--- config.mk ---
export PLATFORM = asap7
export DESIGN_NAME = serial_word_tx_flat
export DESIGN_NICKNAME = d
export VERILOG_FILES = /design/src/rtl/serial_pkg.sv /design/src/rtl/serial_word_tx_if.sv /design/src/rtl/serial_word_tx.sv /design/src/flat_wrapper.sv
export SDC_FILE = /design/constraint.sdc
export NUM_CORES = 1
export LEC_CHECK = 0
export BUFFER_PORTS_ARGS = -buffer_cell BUFx2_ASAP7_75t_R
export CAP_MARGIN = 15
export CORE_MARGIN = 0.5
export CORE_UTILIZATION = 35
export CORNER = BC
export CTS_CLUSTER_DIAMETER = 40
export DETAILED_ROUTE_END_ITERATION = 10
export GPL_ROUTABILITY_DRIVEN = 0
export HOLD_SLACK_MARGIN = 6.0
export PLACE_DENSITY = 0.55
export SLEW_MARGIN = 40
export SYNTH_ARGS = -nofsm -noshare
export SYNTH_HDL_FRONTEND = slang
export SYNTH_SLANG_ARGS = --single-unit
--- constraint.sdc ---
# times in ps, capacitances in fF
create_clock -name clk -period 325 [get_ports clk]
set_input_delay 48.75 -clock clk [delete_from_list [all_inputs] [get_ports clk]]
set_output_delay 48.75 -clock clk [all_outputs]
set_load 2 [all_outputs]
--- src/rtl/serial_pkg.sv ---
// Shared types and widths for the serial capture path.
// Used by the word transmitter and its downstream shift register.
package serial_pkg;

    typedef enum logic [1:0] {
        IDLE,
        SHIFT,
        GAP
    } tx_state_t;

    localparam int SER_WORD_W = 4;

endpackage

--- src/rtl/serial_word_tx_if.sv ---
// Valid/ready word handshake into the serial transmitter.
// The master is the word source; the slave is the transmitter.
interface serial_word_tx_if
    import serial_pkg::*;
#(
    parameter int WIDTH = SER_WORD_W
);

    logic             in_valid;
    logic             in_ready;
    logic [WIDTH-1:0] in_data;

    modport master (
        output in_valid,
        output in_data,
        input  in_ready
    );

    modport slave (
        input  in_valid,
        input  in_data,
        output in_ready
    );

endinterface

--- src/rtl/serial_word_tx.sv ---
// Parallel-to-serial word transmitter, one bit per clock on ser_data.
// Optional idle gap after each word; back-to-back words when the gap is 0.
module serial_word_tx
    import serial_pkg::*;
#(
    parameter int WIDTH      = SER_WORD_W,
    parameter int MSB_FIRST  = 1,
    parameter int GAP_CYCLES = 0
) (
    input  logic              clk,
    input  logic              reset,
    serial_word_tx_if.slave   in_if,
    output logic              ser_data,
    output logic              ser_en,
    output logic              frame_done,
    output logic              busy
);

    localparam int CW = $clog2(WIDTH);
    localparam logic [CW-1:0] LAST_IDX = CW'(WIDTH - 1);
    localparam logic [3:0] GAP_LOAD = 4'(GAP_CYCLES - 1);

    tx_state_t        state;
    logic [WIDTH-1:0] word;
    logic [CW-1:0]    bit_cnt;
    logic [3:0]       gap_cnt;
    logic             accept;
    logic             last_bit;

    function automatic logic head(input logic [WIDTH-1:0] w);
        return (MSB_FIRST != 0) ? w[WIDTH-1] : w[0];
    endfunction

    function automatic logic [WIDTH-1:0] advance(input logic [WIDTH-1:0] w);
        return (MSB_FIRST != 0) ? (w << 1) : (w >> 1);
    endfunction

    assign last_bit = (state == SHIFT) && (bit_cnt == '0);

    assign in_if.in_ready = !reset &&
        ((state == IDLE) || (last_bit && (GAP_CYCLES == 0)));

    assign accept = in_if.in_valid && in_if.in_ready;

    always_ff @(posedge clk or posedge reset) begin
        if (reset) begin
            state      <= IDLE;
            word       <= '0;
            bit_cnt    <= '0;
            gap_cnt    <= '0;
            ser_data   <= 1'b0;
            ser_en     <= 1'b0;
            frame_done <= 1'b0;
            busy       <= 1'b0;
        end else begin
            ser_data   <= 1'b0;
            ser_en     <= 1'b0;
            frame_done <= 1'b0;
            unique case (state)
                IDLE: begin
                    if (accept) begin
                        word     <= in_if.in_data;
                        bit_cnt  <= LAST_IDX;
                        ser_data <= head(in_if.in_data);
                        ser_en   <= 1'b1;
                        busy     <= 1'b1;
                        state    <= SHIFT;
                    end
                end
                SHIFT: begin
                    if (bit_cnt != '0) begin
                        // word holds the bit on the wire at its head
                        word       <= advance(word);
                        ser_data   <= head(advance(word));
                        ser_en     <= 1'b1;
                        frame_done <= (bit_cnt == CW'(1));
                        bit_cnt    <= bit_cnt - 1'b1;
                    end else if (GAP_CYCLES > 0) begin
                        gap_cnt <= GAP_LOAD;
                        state   <= GAP;
                    end else if (accept) begin
                        word     <= in_if.in_data;
                        bit_cnt  <= LAST_IDX;
                        ser_data <= head(in_if.in_data);
                        ser_en   <= 1'b1;
                    end else begin
                        busy  <= 1'b0;
                        state <= IDLE;
                    end
                end
                GAP: begin
                    if (gap_cnt == '0) begin
                        busy  <= 1'b0;
                        state <= IDLE;
                    end else begin
                        gap_cnt <= gap_cnt - 1'b1;
                    end
                end
                default: begin
                    busy  <= 1'b0;
                    state <= IDLE;
                end
            endcase
        end
    end

endmodule

--- src/flat_wrapper.sv ---
// flat-port wrapper written by rule: the top's interface ports become plain ports
module serial_word_tx_flat import serial_pkg::*;
#(
    parameter int WIDTH      = SER_WORD_W,
    parameter int MSB_FIRST  = 1,
    parameter int GAP_CYCLES = 0
)
  (clk, reset, ser_data, ser_en, frame_done, busy, in_if_in_valid, in_if_in_data, in_if_in_ready);
  serial_word_tx_if #(.WIDTH(WIDTH)) in_if_i ();
  input  logic clk;
  input  logic reset;
  output logic ser_data;
  output logic ser_en;
  output logic frame_done;
  output logic busy;
  input wire logic [$bits(in_if_i.in_valid)-1:0] in_if_in_valid;
  input wire logic [$bits(in_if_i.in_data)-1:0] in_if_in_data;
  output wire logic [$bits(in_if_i.in_ready)-1:0] in_if_in_ready;
  assign in_if_i.in_valid = in_if_in_valid;
  assign in_if_i.in_data = in_if_in_data;
  assign in_if_in_ready = in_if_i.in_ready;
  serial_word_tx #(.WIDTH(WIDTH), .MSB_FIRST(MSB_FIRST), .GAP_CYCLES(GAP_CYCLES)) u_core (.clk(clk), .reset(reset), .in_if(in_if_i), .ser_data(ser_data), .ser_en(ser_en), .frame_done(frame_done), .busy(busy));
endmodule
; ---- Yosys cells after proc, flatten, opt, wreduce, memory -nomap -nowiden
; Cells that the tools add are included.
[totals]
regBits = 16
input_bits = 7
word_cells = 54
[classes]
addsub = 2
eq_ne = 7
n_mux = 24
bitwise_logic = 1
reduce_logical = 12
[op_table]
columns = op, count
row1 = $mux 2, 6
row2 = $mux 1, 10
row3 = $mux 4, 2
row4 = $pmux 4 s2, 1
row5 = $pmux 2 s3, 1
row6 = $eq 2x1->1 const B, 2
row7 = $logic_not 2->1, 2
row8 = $logic_not 4->1, 1
row9 = $ne 2x1->1 const B, 2
row10 = $ne 2x2->1 const B, 2
row11 = $pmux 1 s2, 2
row12 = $pmux 2 s2, 1
row13 = $reduce_and 4->1, 1
row14 = $reduce_bool 2->1, 2
row15 = $sub 4x1->4 const B, 1
row16 = $logic_and 1x1->1, 3
row17 = $pmux 1 s3, 1
row18 = $eq 2x2->1 const B, 1
row19 = $reduce_and 2->1, 1
row20 = $sub 2x1->2 const B, 1
row21 = $logic_not 1->1, 1
row22 = $logic_or 1x1->1, 1
row23 = $not 1->1, 1

; ---- Logic depth before layout (Yosys ltp)
; Gate-level depths: netlist of run 1.
[depth]
ltp_word = 8
mapped_depth = 3
mapped_depth_nobuf = 3

; ---- Least setup slack after synthesis of run 1
; OpenSTA, ideal clock, no wires.
[synth_timing]
path_type = register to output
start = register u_core.bit_cnt[0]
end = output in_if_in_ready
arrival_time_ps = 103.2
t_required_ps = 276.2
setup_slack_ps = 173.1
stages_incl_launch_ff = 3
n_path_buf = 0
path_cell_list = DFFASRHQNx1 AOI21x1 NOR2x2
[synth_between]
elab_chain_cells = 4
[synth_rtl]
columns = element, line_no
row1 = "start, declared", serial_word_tx.sv:25  ; logic [CW-1:0] bit_cnt;
row2 = "start signal, assigned", serial_word_tx.sv:77  ; bit_cnt <= bit_cnt - 1'b1;
row3 = $logic_not 2->1, serial_word_tx.sv:38  ; assign last_bit = (state == SHIFT) && (bit_cnt == '0);
row4 = $logic_and 1x1->1, serial_word_tx.sv:38
row5 = $logic_or 1x1->1, serial_word_tx.sv:41  ; ((state == IDLE) || (last_bit && (GAP_CYCLES == 0)));
row6 = $logic_and 1x1->1, serial_word_tx.sv:40  ; assign in_if.in_ready = !reset &&
row7 = "end, declared", flat_wrapper.sv:18  ; output wire logic [$bits(in_if_i.in_ready)-1:0] in_if_in_ready;
; No other way between the ends.

; ---- Worst setup path in the final report of run 1
; Ends and elaborated chain as after synthesis.

==> results of run 1 <==
## worst reg2reg max path: cells and delay by family, from the launching register on
family | cells | stage delay [ps]
AOI/OAI and AO/OA | 2 | 62
DFF | 1 | 55
and+or+nand+nor | 1 | 32
## metrics by stage
step                      cell area [µm²]  util (%)  instances  setup slack (ps)  hold slack (ps)
final                                8.28      50.5         92               121             35.4
after global routing                 8.28      50.5         92               115             33.9
after CTS                            8.28      50.5         92               120             34.8
after global placement               7.99      48.7         88               154             48.0
after floorplan                      6.31         -         47               173             45.1
after detailed placement             7.99      48.7         88               153             47.3
## kinds of logic after synthesis
kind of cell,after synthesis,synth area share [%]
and+or+nand+nor,8,13.2
buffers and inverters,9,6.60
AOI/OAI and AO/OA,12,22.2
DFF,9,57.2
other,1,0.733
## cell usage in the layout (no fill, tap or decap)
master and instances:
BUFx2_ASAP7_75t_R 15, AO32x1_ASAP7_75t_R 1, NAND2x1_ASAP7_75t_R 2, TIEHIx1_ASAP7_75t_R 9, AOI21x1_ASAP7_75t_R 4, OA211x2_ASAP7_75t_R 2, OR4x1_ASAP7_75t_R 2, OR3x1_ASAP7_75t_R 1
AO21x2_ASAP7_75t_R 1, INVx1_ASAP7_75t_R 9, AO21x1_ASAP7_75t_R 3, NOR2x1_ASAP7_75t_R 1, AND2x2_ASAP7_75t_R 1, NOR2x2_ASAP7_75t_R 1, DFFASRHQNx1_ASAP7_75t_R 9, OA22x2_ASAP7_75t_R 1
## sequential cells by signal, summed over array words and instances, names as in the netlist
| signal | flops |
|---|---|
| u_core.ser_data | 1 |
| u_core.bit_cnt | 2 |
| u_core.ser_en | 1 |
| u_core.word | 3 |
| u_core.frame_done | 1 |
| u_core.busy | 1 |
## layer usage
layer / part of all wire (%) / up-vias
M1: - / 165
M2: 39 / 232
M3: 51 / 19
M4: 7.5 / 8
M5: 3.2 / 0
M6: 0 / 0
M7: 0 / -
## Yosys cell counts (all sizes together)
library cell / n / area share [%]
OA211: 2 / 3.9
NOR2: 2 / 3.9
OR3: 1 / 1.5
OR4: 2 / 3.4
DFFASRHQN: 9 / 57
AO32: 1 / 2.0
AND2: 1 / 1.5
TIEHI: 1 / 0.73
AOI21: 4 / 7.8
NAND2: 2 / 2.9
OA22: 1 / 2.4
INV: 9 / 6.6
AO21: 4 / 6.1
## final timing paths
path                                   start                end  slack, ps
max in group asynchronous              reset  u_core.bit_cnt[1]        268
setup reg to reg           u_core.bit_cnt[0]     u_core.word[2]        172
setup / recovery           u_core.bit_cnt[0]     in_if_in_ready        121
hold / removal              in_if_in_data[3]    u_core.ser_data         35
hold reg to reg               u_core.word[2]    u_core.ser_data         47
min in group asynchronous              reset        u_core.busy         41
## report_power, final
part | internal [mW] | total [mW] | switching, mW
Combinational | 0.0406 | 0.0835 | 0.0429
Sequential | 0.0709 | 0.0878 | 0.0168
Clock | 0.0163 | 0.0307 | 0.0145
## final cells by class
type / count / area (µm²) / share of cell area [%]
sequential: 9 / 3.41 / 41.2
multi-input combinational: 20 / 2.11 / 25.5
tap: 30 / 0.875 / 10.6
timing repair buffer: 11 / 0.802 / 9.68
inverter: 9 / 0.394 / 4.75
tie: 9 / 0.394 / 4.75
clock buffer: 4 / 0.292 / 3.52
==> results list, run 1 <==
- Worst Path Arrival: 155 ps
* Class of the most critical hold timing path: primary input to flip-flop
- In this run the mean area of a mapped cell was 0.153 µm².
- The worst setup path is captured at an output port.
- Relative slew slack: 79.5%
- Top-level port count: 12
- Total of endpoints with negative setup slack in the final report: 0
* Number of buffer and inverter stages on the critical path: 1
* Via count of the first global-routing pass: 420
- Clock-pin slew on the worst setup and hold paths: 12 ps
- The wire-length estimate of the detail-placed layout is 74.6 µm.
- Wire length per cell after detailed routing: 1.01 µm
* CTS Buffer Depth: 2
- Once the clock tree was built, the resizer swapped 0 gates to a different size.
- For this run, the number of Yosys warnings is 1.
- Total global routing overflow: 0
- The number of endpoints with negative hold slack in the final report came to 0.
- Die width: 5.13 µm
- After detailed routing, the number of remaining DRC violations is 0.
* Synth cell types: 15
* Root buffer cell: BUFx2_ASAP7_75t_R
- Final ANT Viol Nets: 0
* WL M3: 47 µm
* M2 WL: 36 µm
- Pin count of the biggest net entering global routing: 13
- First-pass GRT wire length: 163 µm
- Max-cap check violation count: 0
- Of all nets on the critical path, the largest fanout is 9.
- In this run the post-CTS setup repair buffer count came out at 0.
* Worst-skew pair later-pin latency: 29 ps
* Critical Path Source Type: flip-flop
- Synthesis inferred 9 register bits.
* Unrepaired setup endpoints after global routing: false
- Area of the mapped netlist: 5.96 µm²
- For this configuration, the core starts out at a cell density of 36.4%.
- TritonCTS created 3 clock buffers.
- Ant. Diodes: 0
- Sum of M4 wire segment lengths after detailed routing: 7 µm
- TritonCTS built the clock tree.
- Total Die Area: 26.3 µm²
- The flow ran to the end, and the final reports show no timing, DRC or antenna violations.
- Final max-slew violation count: 0
- Post-layout power: 0.202 mW
- In the global route stage, overall resource usage came out at 5.85%.
* Ratio of total power to cell area: 24400 nW/µm²
- Most crowded layer after global routing: M3
- Summed over all layers, the routed wires come to 93 µm.
- Fill cells in the final layout number 95.
* Via/cell ratio: 4.61
- Critical setup path kind: flip-flop to output port
- Global routing consumed, on the M4 layer, 3.08% of the routing resources.
- Critical Path, Cell by Cell: AOI21x1, NOR2x2, BUFx2
- Summing the sequential cell areas from Yosys gives 57.2% of the chip area.
- After routing, the total negative slack on setup checks comes to 0 ps.
- The area growth from synthesis to layout is 38.9%.
* # port buffers: 11
- Cell count of the worst hold path: 2
* Standard-cell rows: 15
* R2r worst-path depth: 3
- The core region is 16.4 µm².
* Number of hold-repair buffers added at the cts stage: 0
- For this run, global-route usage on M3 was measured as 11.3%.
- For the final database, setup skew stands at 1.65 ps.
* Worst-Margin Slew: 65.7 ps
* Violation count after the first detailed-route iteration: 1
- VDD sags by at most 5.15 mV.
- For this run, the slowest stage of the critical path takes 56 ps.
* DR pass1 iterations: 2
- From bottom edge to top edge, the die measures 5.13 µm.
* Final worst-path cycle share: 62.7%
- Cell family with the largest share of critical-path delay: flip-flops
- STA puts the critical path data required time at 276 ps.
- Detailed routing inserted a total of 424 vias.
* Fraction of layout instances using a drive strength above 1: 33.9%
* Total Nets Final: 70
- Among all stages on the critical path, the largest delay is contributed by DFFASRHQNx1_ASAP7_75t_R.
- Global routing consumed, on the M2 layer, 11.1% of the routing resources.
* Fmax: 4900 MHz
- For this design, the sink count on the clock tree is 9.
- In this run the number of H-tree levels came out at 1.
* Post-route minimum period: 204 ps
- In the synthesized netlist, the number of instances is 39.
- The critical path runs through a total of 3 cells.
- In this run the static leakage power is 3.06 nW.
No activity file was read; power rests on OpenSTA's default activity.
==> inputs of run 2 (changes only) <==
Settings changed: ABC_AREA set to 1, PLACE_DENSITY 0.55 to 0.56.
Clock period 325 ps to 175 ps, I/O delays scaled along.
==> run 2 against run 1 <==
Cell area is 11% higher. Utilization is 1.4 points lower. Critical path depth stayed put. Register-to-register slack worse by 140 ps. First-iteration DRC count grew to 8.0 times the previous value. Synthesized cell count is 10% higher. Sequential power is 88% higher. Global-route usage is 0.62 points lower. Area after synthesis is 13% higher. Highest routed layer unchanged. Largest cell class unchanged. Wire length is 5.4% higher. Largest power group is now combinational logic. Die area is 11% higher.
==> results list, run 2 <==
* M3 Resource Use GR: 8.79% (-2.5 points)
- DR pass1 iterations: 2 (unchanged)
* Final max-slew violation count: 0 (unchanged)
- The utilization after layout was 49.1% (-1.4 points).
* Wirelength, routed: 98 µm (+5.4%)
- The routed wire length per instance was 1.00 µm (-1.1%).
- GRT Overall Usage: 5.22% (-0.62 points)
- Post-CTS resize count: 0 (unchanged)
- Setup repair after global routing left no endpoint under its margin.
* Most crowded layer after global routing: M2
- Sorting the synthesized cells by area gives the leading types as DFFASRHQNx1_ASAP7_75t_R 50%, INVx1_ASAP7_75t_R 5.8%, AOI211x1_ASAP7_75t_R 5.2%, OAI21x1_ASAP7_75t_R 5.2%, NAND2x2_ASAP7_75t_R 4.3%.
- Standby leakage power: 3.73 nW (+22%)
- The number of endpoints with negative hold slack in the final report was 0 (unchanged).
- The cell row count is 16 (+1).
* Fmax: 6100 MHz
- The HPWL after detailed placement is 79.8 µm (+7.0%).
- Area fraction of the dominant cell type after synthesis: 50.4% (-6.8 points)
- The clock net sink count is 9 (unchanged).
- The clock transition at the registers of the reported paths is 13 ps (about the same).
* Flip-flop count of the largest register after layout: 3 (unchanged)
- CTS Buffer Depth: 2 (unchanged)
- The number of global-route vias before repair is 423 (+0.71%).
- The via-per-instance ratio is 4.21 (-8.6%).
- Leading post-synthesis cells by instance count: 9 x DFFASRHQNx1_ASAP7_75t_R, 9 x INVx1_ASAP7_75t_R, 3 x AO21x1_ASAP7_75t_R, 3 x NAND2x1_ASAP7_75t_R, 3 x OAI21x1_ASAP7_75t_R
- Post-synth top area cell: DFFASRHQNx1_ASAP7_75t_R
- Clock tree from TritonCTS: done
- Outcome: finished clean
- FFs w/ async S/R, synth: 100% (unchanged)
- The setup path with the least slack is of type flip-flop to output port.
- The setup violation total in the final timing report was 0 (unchanged).
- For this design, the slowest cell found on the critical path is DFFASRHQNx1_ASAP7_75t_R.
* Final worst-path cycle share: 93.7%
- The CTS H-tree depth is 1 (unchanged).
- Violation count after the first detailed-route iteration: 8 (+7)
- IR Drop Worst-Case VDD: 9.50 mV (+84%)
* Post-layout power: 0.433 mW (+110%)
- Max-cap check violation count: 0 (unchanged)
* Die outline height: 5.40 µm (+5.2%)
- Synth cell types: 18 (+3)
- The worst clock skew is 1.49 ps (-0.166 ps).
- The maximum fanout along the worst path is 4 (-5).
* Worst-skew pair later-pin latency: 28 ps (about the same)
* Reg-to-reg slack, setup: 32 ps (-140 ps)
- The detailed-route DRC error count was 0 (unchanged).
- Vias post-DR: 413 (-2.6%)
- The number of hold buffers added after cts was 0 (unchanged).
- The top-level I/O count came to 12 (unchanged).
* Root buffer cell: BUFx2_ASAP7_75t_R
* Synth warnings: 1 (unchanged)
* Post-route minimum period: 164 ps
- The number of flip-flops and latches in the synthesized netlist came to 9 (unchanged).
- Critical Path, Cell by Cell: NAND2x2, AOI21x1, BUFx2
- The largest registers in the layout are u_core.word (3), u_core.bit_cnt (2).
- The power per cell area came to 47300 nW/µm² (+94%).
* Cell count after synthesis: 43 (+10%)
- The number of nets with antenna violations after routing was 0 (unchanged).
- The number of port buffers was 11 (unchanged).
- The width of the die is 5.40 µm (+5.2%).
- Element type at the critical path end: output port
- In the layout the commonest cells are 15 x BUFx2_ASAP7_75t_R, 9 x INVx1_ASAP7_75t_R, 9 x DFFASRHQNx1_ASAP7_75t_R, 9 x TIEHIx1_ASAP7_75t_R.
* Post-synthesis area per instance: 0.157 µm² (+2.9%)
- The wire length of the first global-routing pass came to 177 µm (+8.6%).
* Total Die Area: 29.1 µm² (+11%)
- The final total negative setup slack is 0 ps (unchanged).
- Pin count of the biggest net entering global routing: 9 (-4)
* Largest register by flop count: u_core.word
- The M2 usage in global routing came to 12.2% (+1.2 points).
* Delay contributed by the slowest stage of the critical path: 54 ps (-2 ps)
- Cell family with the largest share of critical-path delay: flip-flops
* Worst Path Arrival: 138 ps (-17 ps)
- The total clock buffers created by CTS came to 3 (unchanged).
- Commonest register cell after synthesis: DFFASRHQNx1_ASAP7_75t_R
* Required time at the endpoint of the critical path: 149 ps (-128 ps)
- The share of post-route cells with drive strength above 1 came to 34.8% (+0.98 points).
- M4 routing resource usage after global routing: 1.98% (-1.1 points)
- Ant. Diodes: 0 (unchanged)
* Most common library cell in the layout ignoring fill and taps: BUFx2_ASAP7_75t_R
- The number of buffers inserted to repair setup after CTS came to 0 (unchanged).
* Total Nets Final: 74 (+5.7%)
- The remaining max-slew budget at the tightest pin was 85.1% (+5.6 points).
- Relative to the synthesized area, the layout overhead comes to 35.3%.
- The effective utilization at floorplan was 36.3% (-0.11 points).
- Area of the core: 18.7 µm² (+14%)
* Sequential fraction of the synthesis area: 50.4% (-6.8 points)
- The synthesized cell area is 6.77 µm² (+13%).
- Class of the most critical hold timing path: primary input to flip-flop
- The worst path buffer plus inverter count was 1 (unchanged).
* Critical Path Source Type: flip-flop
- The transition time at the pin with the least slew margin came to 47.6 ps (-18.1 ps).
- The residual overflow from global routing came to 0 (unchanged).
-- run 2: changes by cell type in the layout (fill, tap and decap cells not counted), moves of 2 or more --
cell                  delta
OR4x1_ASAP7_75t_R        -2
NAND2x2_ASAP7_75t_R      +2
OAI21x1_ASAP7_75t_R      +3
AOI21x1_ASAP7_75t_R      -3
OA211x2_ASAP7_75t_R      -2
AOI211x1_ASAP7_75t_R     +2
-- run 2: metrics by stage --
step	hold slack, ps	worst slack (ps)	area [µm²]	cells
after detailed placement	38.4	34.9	8.86	94
final	7.26	11.1	9.16	98
after CTS	6.81	11.2	9.16	98
after global routing	6.26	6.48	9.16	98
after global placement	38.7	36.5	8.86	94
after floorplan	25.7	36.7	7.12	51
-- run 2: final cells by class --
type,count,area (µm²)
Sequential cell,9,3.41
Tie cell,9,0.394
Inverter,10,0.496
Multi-Input combinational cell,22,2.74
Fill cell,112,9.51
Timing Repair Buffer,12,0.889
Clock buffer,4,0.292
Tap cell,32,0.933
-- run 2: logic make-up (layout without fill, tap and decap cells) --
logic type	Yosys count	after routing	share of synthesized area, %
flops	9	9	50.4
compound gates	12	12	21.8
other cells	1	9	0.647
simple gates	10	10	18.8
buf+inv	11	26	8.41
-- run 2: path summary, 6_finish.rpt --
check	cells after the start	startpoint	endpoint
min reg2reg	1	u_core.word[0]	u_core.word[0]
max in group asynchronous	3	reset	u_core.word[2]
min	3	in_if_in_data[3]	u_core.ser_data
max	3	u_core.bit_cnt[0]	in_if_in_ready
min in group asynchronous	2	reset	u_core.bit_cnt[0]
max reg2reg	5	u_core.bit_cnt[0]	u_core.word[1]
-- run 2: per-layer routing --
metal  vias up  wire length (µm)  share of wire, %
M1         171                 -                 -
M2         210                41                42
M3          24                45                46
M4           8                 7               7.1
M5           0                 3               3.1
M6           0                 0                 0
M7           -                 0                 0
-- run 2: worst min-delay path: stages --
cell,delay (ps)
BUFx2_ASAP7_75t_R,11
INVx1_ASAP7_75t_R,5
OAI22x1_ASAP7_75t_R,6
-- run 2: report_power, final --
group          internal [mW]  switching, mW
sequential             0.131         0.0336
combinational         0.0924          0.118
clock                 0.0302         0.0272
total                  0.254          0.179
==> inputs of run 3 (changes only) <==
Settings changed: CORE_ASPECT_RATIO set to 0.9, PLACE_DENSITY 0.56 to unset.
==> run 3 against run 2 <==
Maximum frequency rose by 0.51%. Global-route usage fell by 0.43 points. Critical path depth unchanged. Largest cell class unchanged.
==> results list, run 3 (synthesis gave the netlist of run 2 again) <==
- The number of global-route vias before repair is 420 (-0.71%).
- The slowest stage of the critical path belongs to the cell DFFASRHQNx1_ASAP7_75t_R.
- The wire length of the first global-routing pass came to 158 µm (-11%).
- Standby leakage power: 3.77 nW (+1.2%)
* Area of the core: 18.6 µm² (-0.39%)
- Ant. Diodes: 0 (unchanged)
* Standard-cell rows: 15 (-1)
- Class of the most critical hold timing path: primary input to flip-flop
* Syn-to-layout area delta: 35.6%
- The CTS H-tree depth is 1 (unchanged).
- Vias post-DR: 439 (+6.3%)
- Critical hold path startpoint: in_if_in_data[3]
- TritonCTS built the clock tree.
- Clock buffers created by TritonCTS: 3 (unchanged)
- The top-level I/O count was 12 (unchanged).
* Reg-to-reg slack, setup: 33 ps (about the same)
* IR Drop Worst-Case VDD: 9.28 mV (-2.2%)
- The clock transition at the registers of the reported paths is 13 ps (about the same).
- The number of nets with antenna violations after routing was 0 (unchanged).
- Postcts setup bufs: 0 (unchanged)
- The HPWL after detailed placement is 77.4 µm (-3.0%).
- Critical setup path kind: flip-flop to output port
* Post-DP Area: 8.81 µm² (-0.66%)
- The run finished with clean final reports.
- Total Nets Final: 75 (+1.4%)
* Largest registers: u_core.word (3), u_core.bit_cnt (2)
- Post-layout utilization of the core: 49.3% (+0.27 points)
* GRT Overall Usage: 4.79% (-0.43 points)
- Element type at the critical path end: output port
- Critical register-to-register path startpoint: u_core.bit_cnt[0]
- The maximum fanout along the worst path was 4 (unchanged).
- DRC errors left: 0 (unchanged)
- Die outline height: 5.17 µm (-4.2%)
* Violation count after the first detailed-route iteration: 4 (-4)
- Worst-skew pair later-pin latency: 28 ps (about the same)
* Leading cell types in the layout, fill and taps excluded: 16 x BUFx2_ASAP7_75t_R, 9 x INVx1_ASAP7_75t_R, 9 x DFFASRHQNx1_ASAP7_75t_R, 9 x TIEHIx1_ASAP7_75t_R
- The width of the die was 5.63 µm (+4.4%).
- The number of buffers between clock root and the deepest sink was 2 (unchanged).
* R2r worst-path depth: 5 (unchanged)
- The maximum achievable frequency was 6130 MHz (+0.51%).
* Via/cell ratio: 4.53 (+7.4%)
- Relative slew slack: 87.1% (+2.0 points)
- The cell count after placement was 92 (-2.1%).
- Worst-Margin Slew: 41.1 ps (-6.51 ps)
* Pin count of the biggest net entering global routing: 8 (-1)
- Wirelength, routed: 94 µm (-4.1%)
- PnR worst setup slack: 11.9 ps (+0.827 ps)
- Total Die Area: 29.1 µm² (about the same)
- The power per cell area was 46900 nW/µm² (-0.70%).
- The final total negative setup slack is 0 ps (unchanged).
- Post-route cell area: 9.17 µm² (+0.16%)
- The post-route non-filler standard cell count came to 97 (-1.0%).
- Delay contributed by the slowest stage of the critical path: 54 ps (about the same)
* Final worst-path cycle share: 93.2% (-0.47 points)
* Reg2reg end: u_core.word[2]
- Total of endpoints with negative setup slack in the final report: 0 (unchanged)
* Worst Path Arrival: 137 ps (about the same)
- Final max-slew violation count: 0 (unchanged)
- Most common library cell in the layout ignoring fill and taps: BUFx2_ASAP7_75t_R
- The time the worst path needs with I/O delays and setup came to 163 ps (-0.827 ps).
* Critical Path, Cell by Cell: NAND2x2, AOI21x1, BUFx2
- The number of instances on the worst hold path was 3 (unchanged).
- Critical Path Source Type: flip-flop
* Number of hold-slack violations in the final timing report: 0 (unchanged)
* Clock tree skew after final layout: 1.30 ps (-0.187 ps)
* Wire length per cell after detailed routing: 0.969 µm (-3.1%)
* Total global routing overflow: 0 (unchanged)
* Required time at the endpoint of the critical path: 149 ps (about the same)
* Setup WS pre-CTS: 35.3 ps (+0.460 ps)
- Unrepaired setup endpoints after global routing: false
* # port buffers: 11 (unchanged)
* Fraction of layout instances using a drive strength above 1: 35.8% (+0.97 points)
* Terminating pin of the worst hold path: u_core.ser_data
- The effective utilization at floorplan came to 36.4% (+0.14 points).
- Root buffer cell: BUFx2_ASAP7_75t_R
- Flip-flop count of the largest register after layout: 3 (unchanged)
* Clock sink total: 9 (unchanged)
- Max-cap check violation count: 0 (unchanged)
* Largest register by flop count: u_core.word
- DR pass1 iterations: 2 (unchanged)
==> run 3: cell count changes in the layout (fill, tap and decap cells not counted) <==
cell,previous run,this run
BUFx2_ASAP7_75t_R,15,16
==> run 3: per-layer routing <==
layer | vias to the layer above | routed length (µm) | track usage, %
M2 | 240 | 35 | 10.3
M4 | 9 | 8 | 2.53
M7 | - | 0 | 0
M3 | 17 | 46 | 8.40
M6 | 0 | 0 | 0
M5 | 0 | 4 | 2.71
M1 | 173 | - | -
==> run 3: cell type report <==
type | count | area [µm²]
fillers | 101 | 9.42
flip-flops and latches | 9 | 3.41
multi-input cells | 22 | 2.74
repair buffers | 13 | 0.962
well taps | 30 | 0.875
inverters | 10 | 0.496
tie cells | 9 | 0.394
clock buffers | 4 | 0.292
==> run 3: worst max path at each step <==
stage	from	endpoint	slack [ps]
2_1_floorplan	u_core.bit_cnt[0]	u_core.word[1]	37
3_3_place_gp	u_core.bit_cnt[1]	u_core.word[2]	36
3_5_place_dp	u_core.bit_cnt[0]	u_core.word[1]	35
4_1_cts	u_core.bit_cnt[1]	in_if_in_ready	11
5_1_grt	u_core.bit_cnt[1]	in_if_in_ready	6
6_report	u_core.bit_cnt[0]	in_if_in_ready	12
==> run 3: repair_timing <==
| action | in CTS | in global routing |
|---|---|---|
| endpoints found under the hold margin | 1 | 0 |
| hold buffers | 1 | 0 |
| gates resized for setup | 0 | 0 |
==> run 3: power breakdown <==
group / switching, mW / total [mW] / internal (mW)
Combinational: 0.115 / 0.208 / 0.0927
Clock: 0.0270 / 0.0573 / 0.0302
Sequential: 0.0342 / 0.165 / 0.131
Total: 0.176 / 0.430 / 0.254
==> run 3: critical path: cells and delay by family, from the launching register on <==
kind / cells / cell delay (ps)
compound gates: 1 / 16
flops: 1 / 54
buf+inv: 1 / 21
simple gates: 1 / 17
==> run 3: through the flow <==
| stage | hold slack [ps] | total power, mW |
|---|---|---|
| after floorplan | 25.7 | 0.339 |
| after global placement | 37.2 | 0.375 |
| after detailed placement | 37.2 | 0.377 |
| after CTS | 6.86 | 0.435 |
| after global routing | 6.03 | 0.448 |
| final | 7.27 | 0.430 |
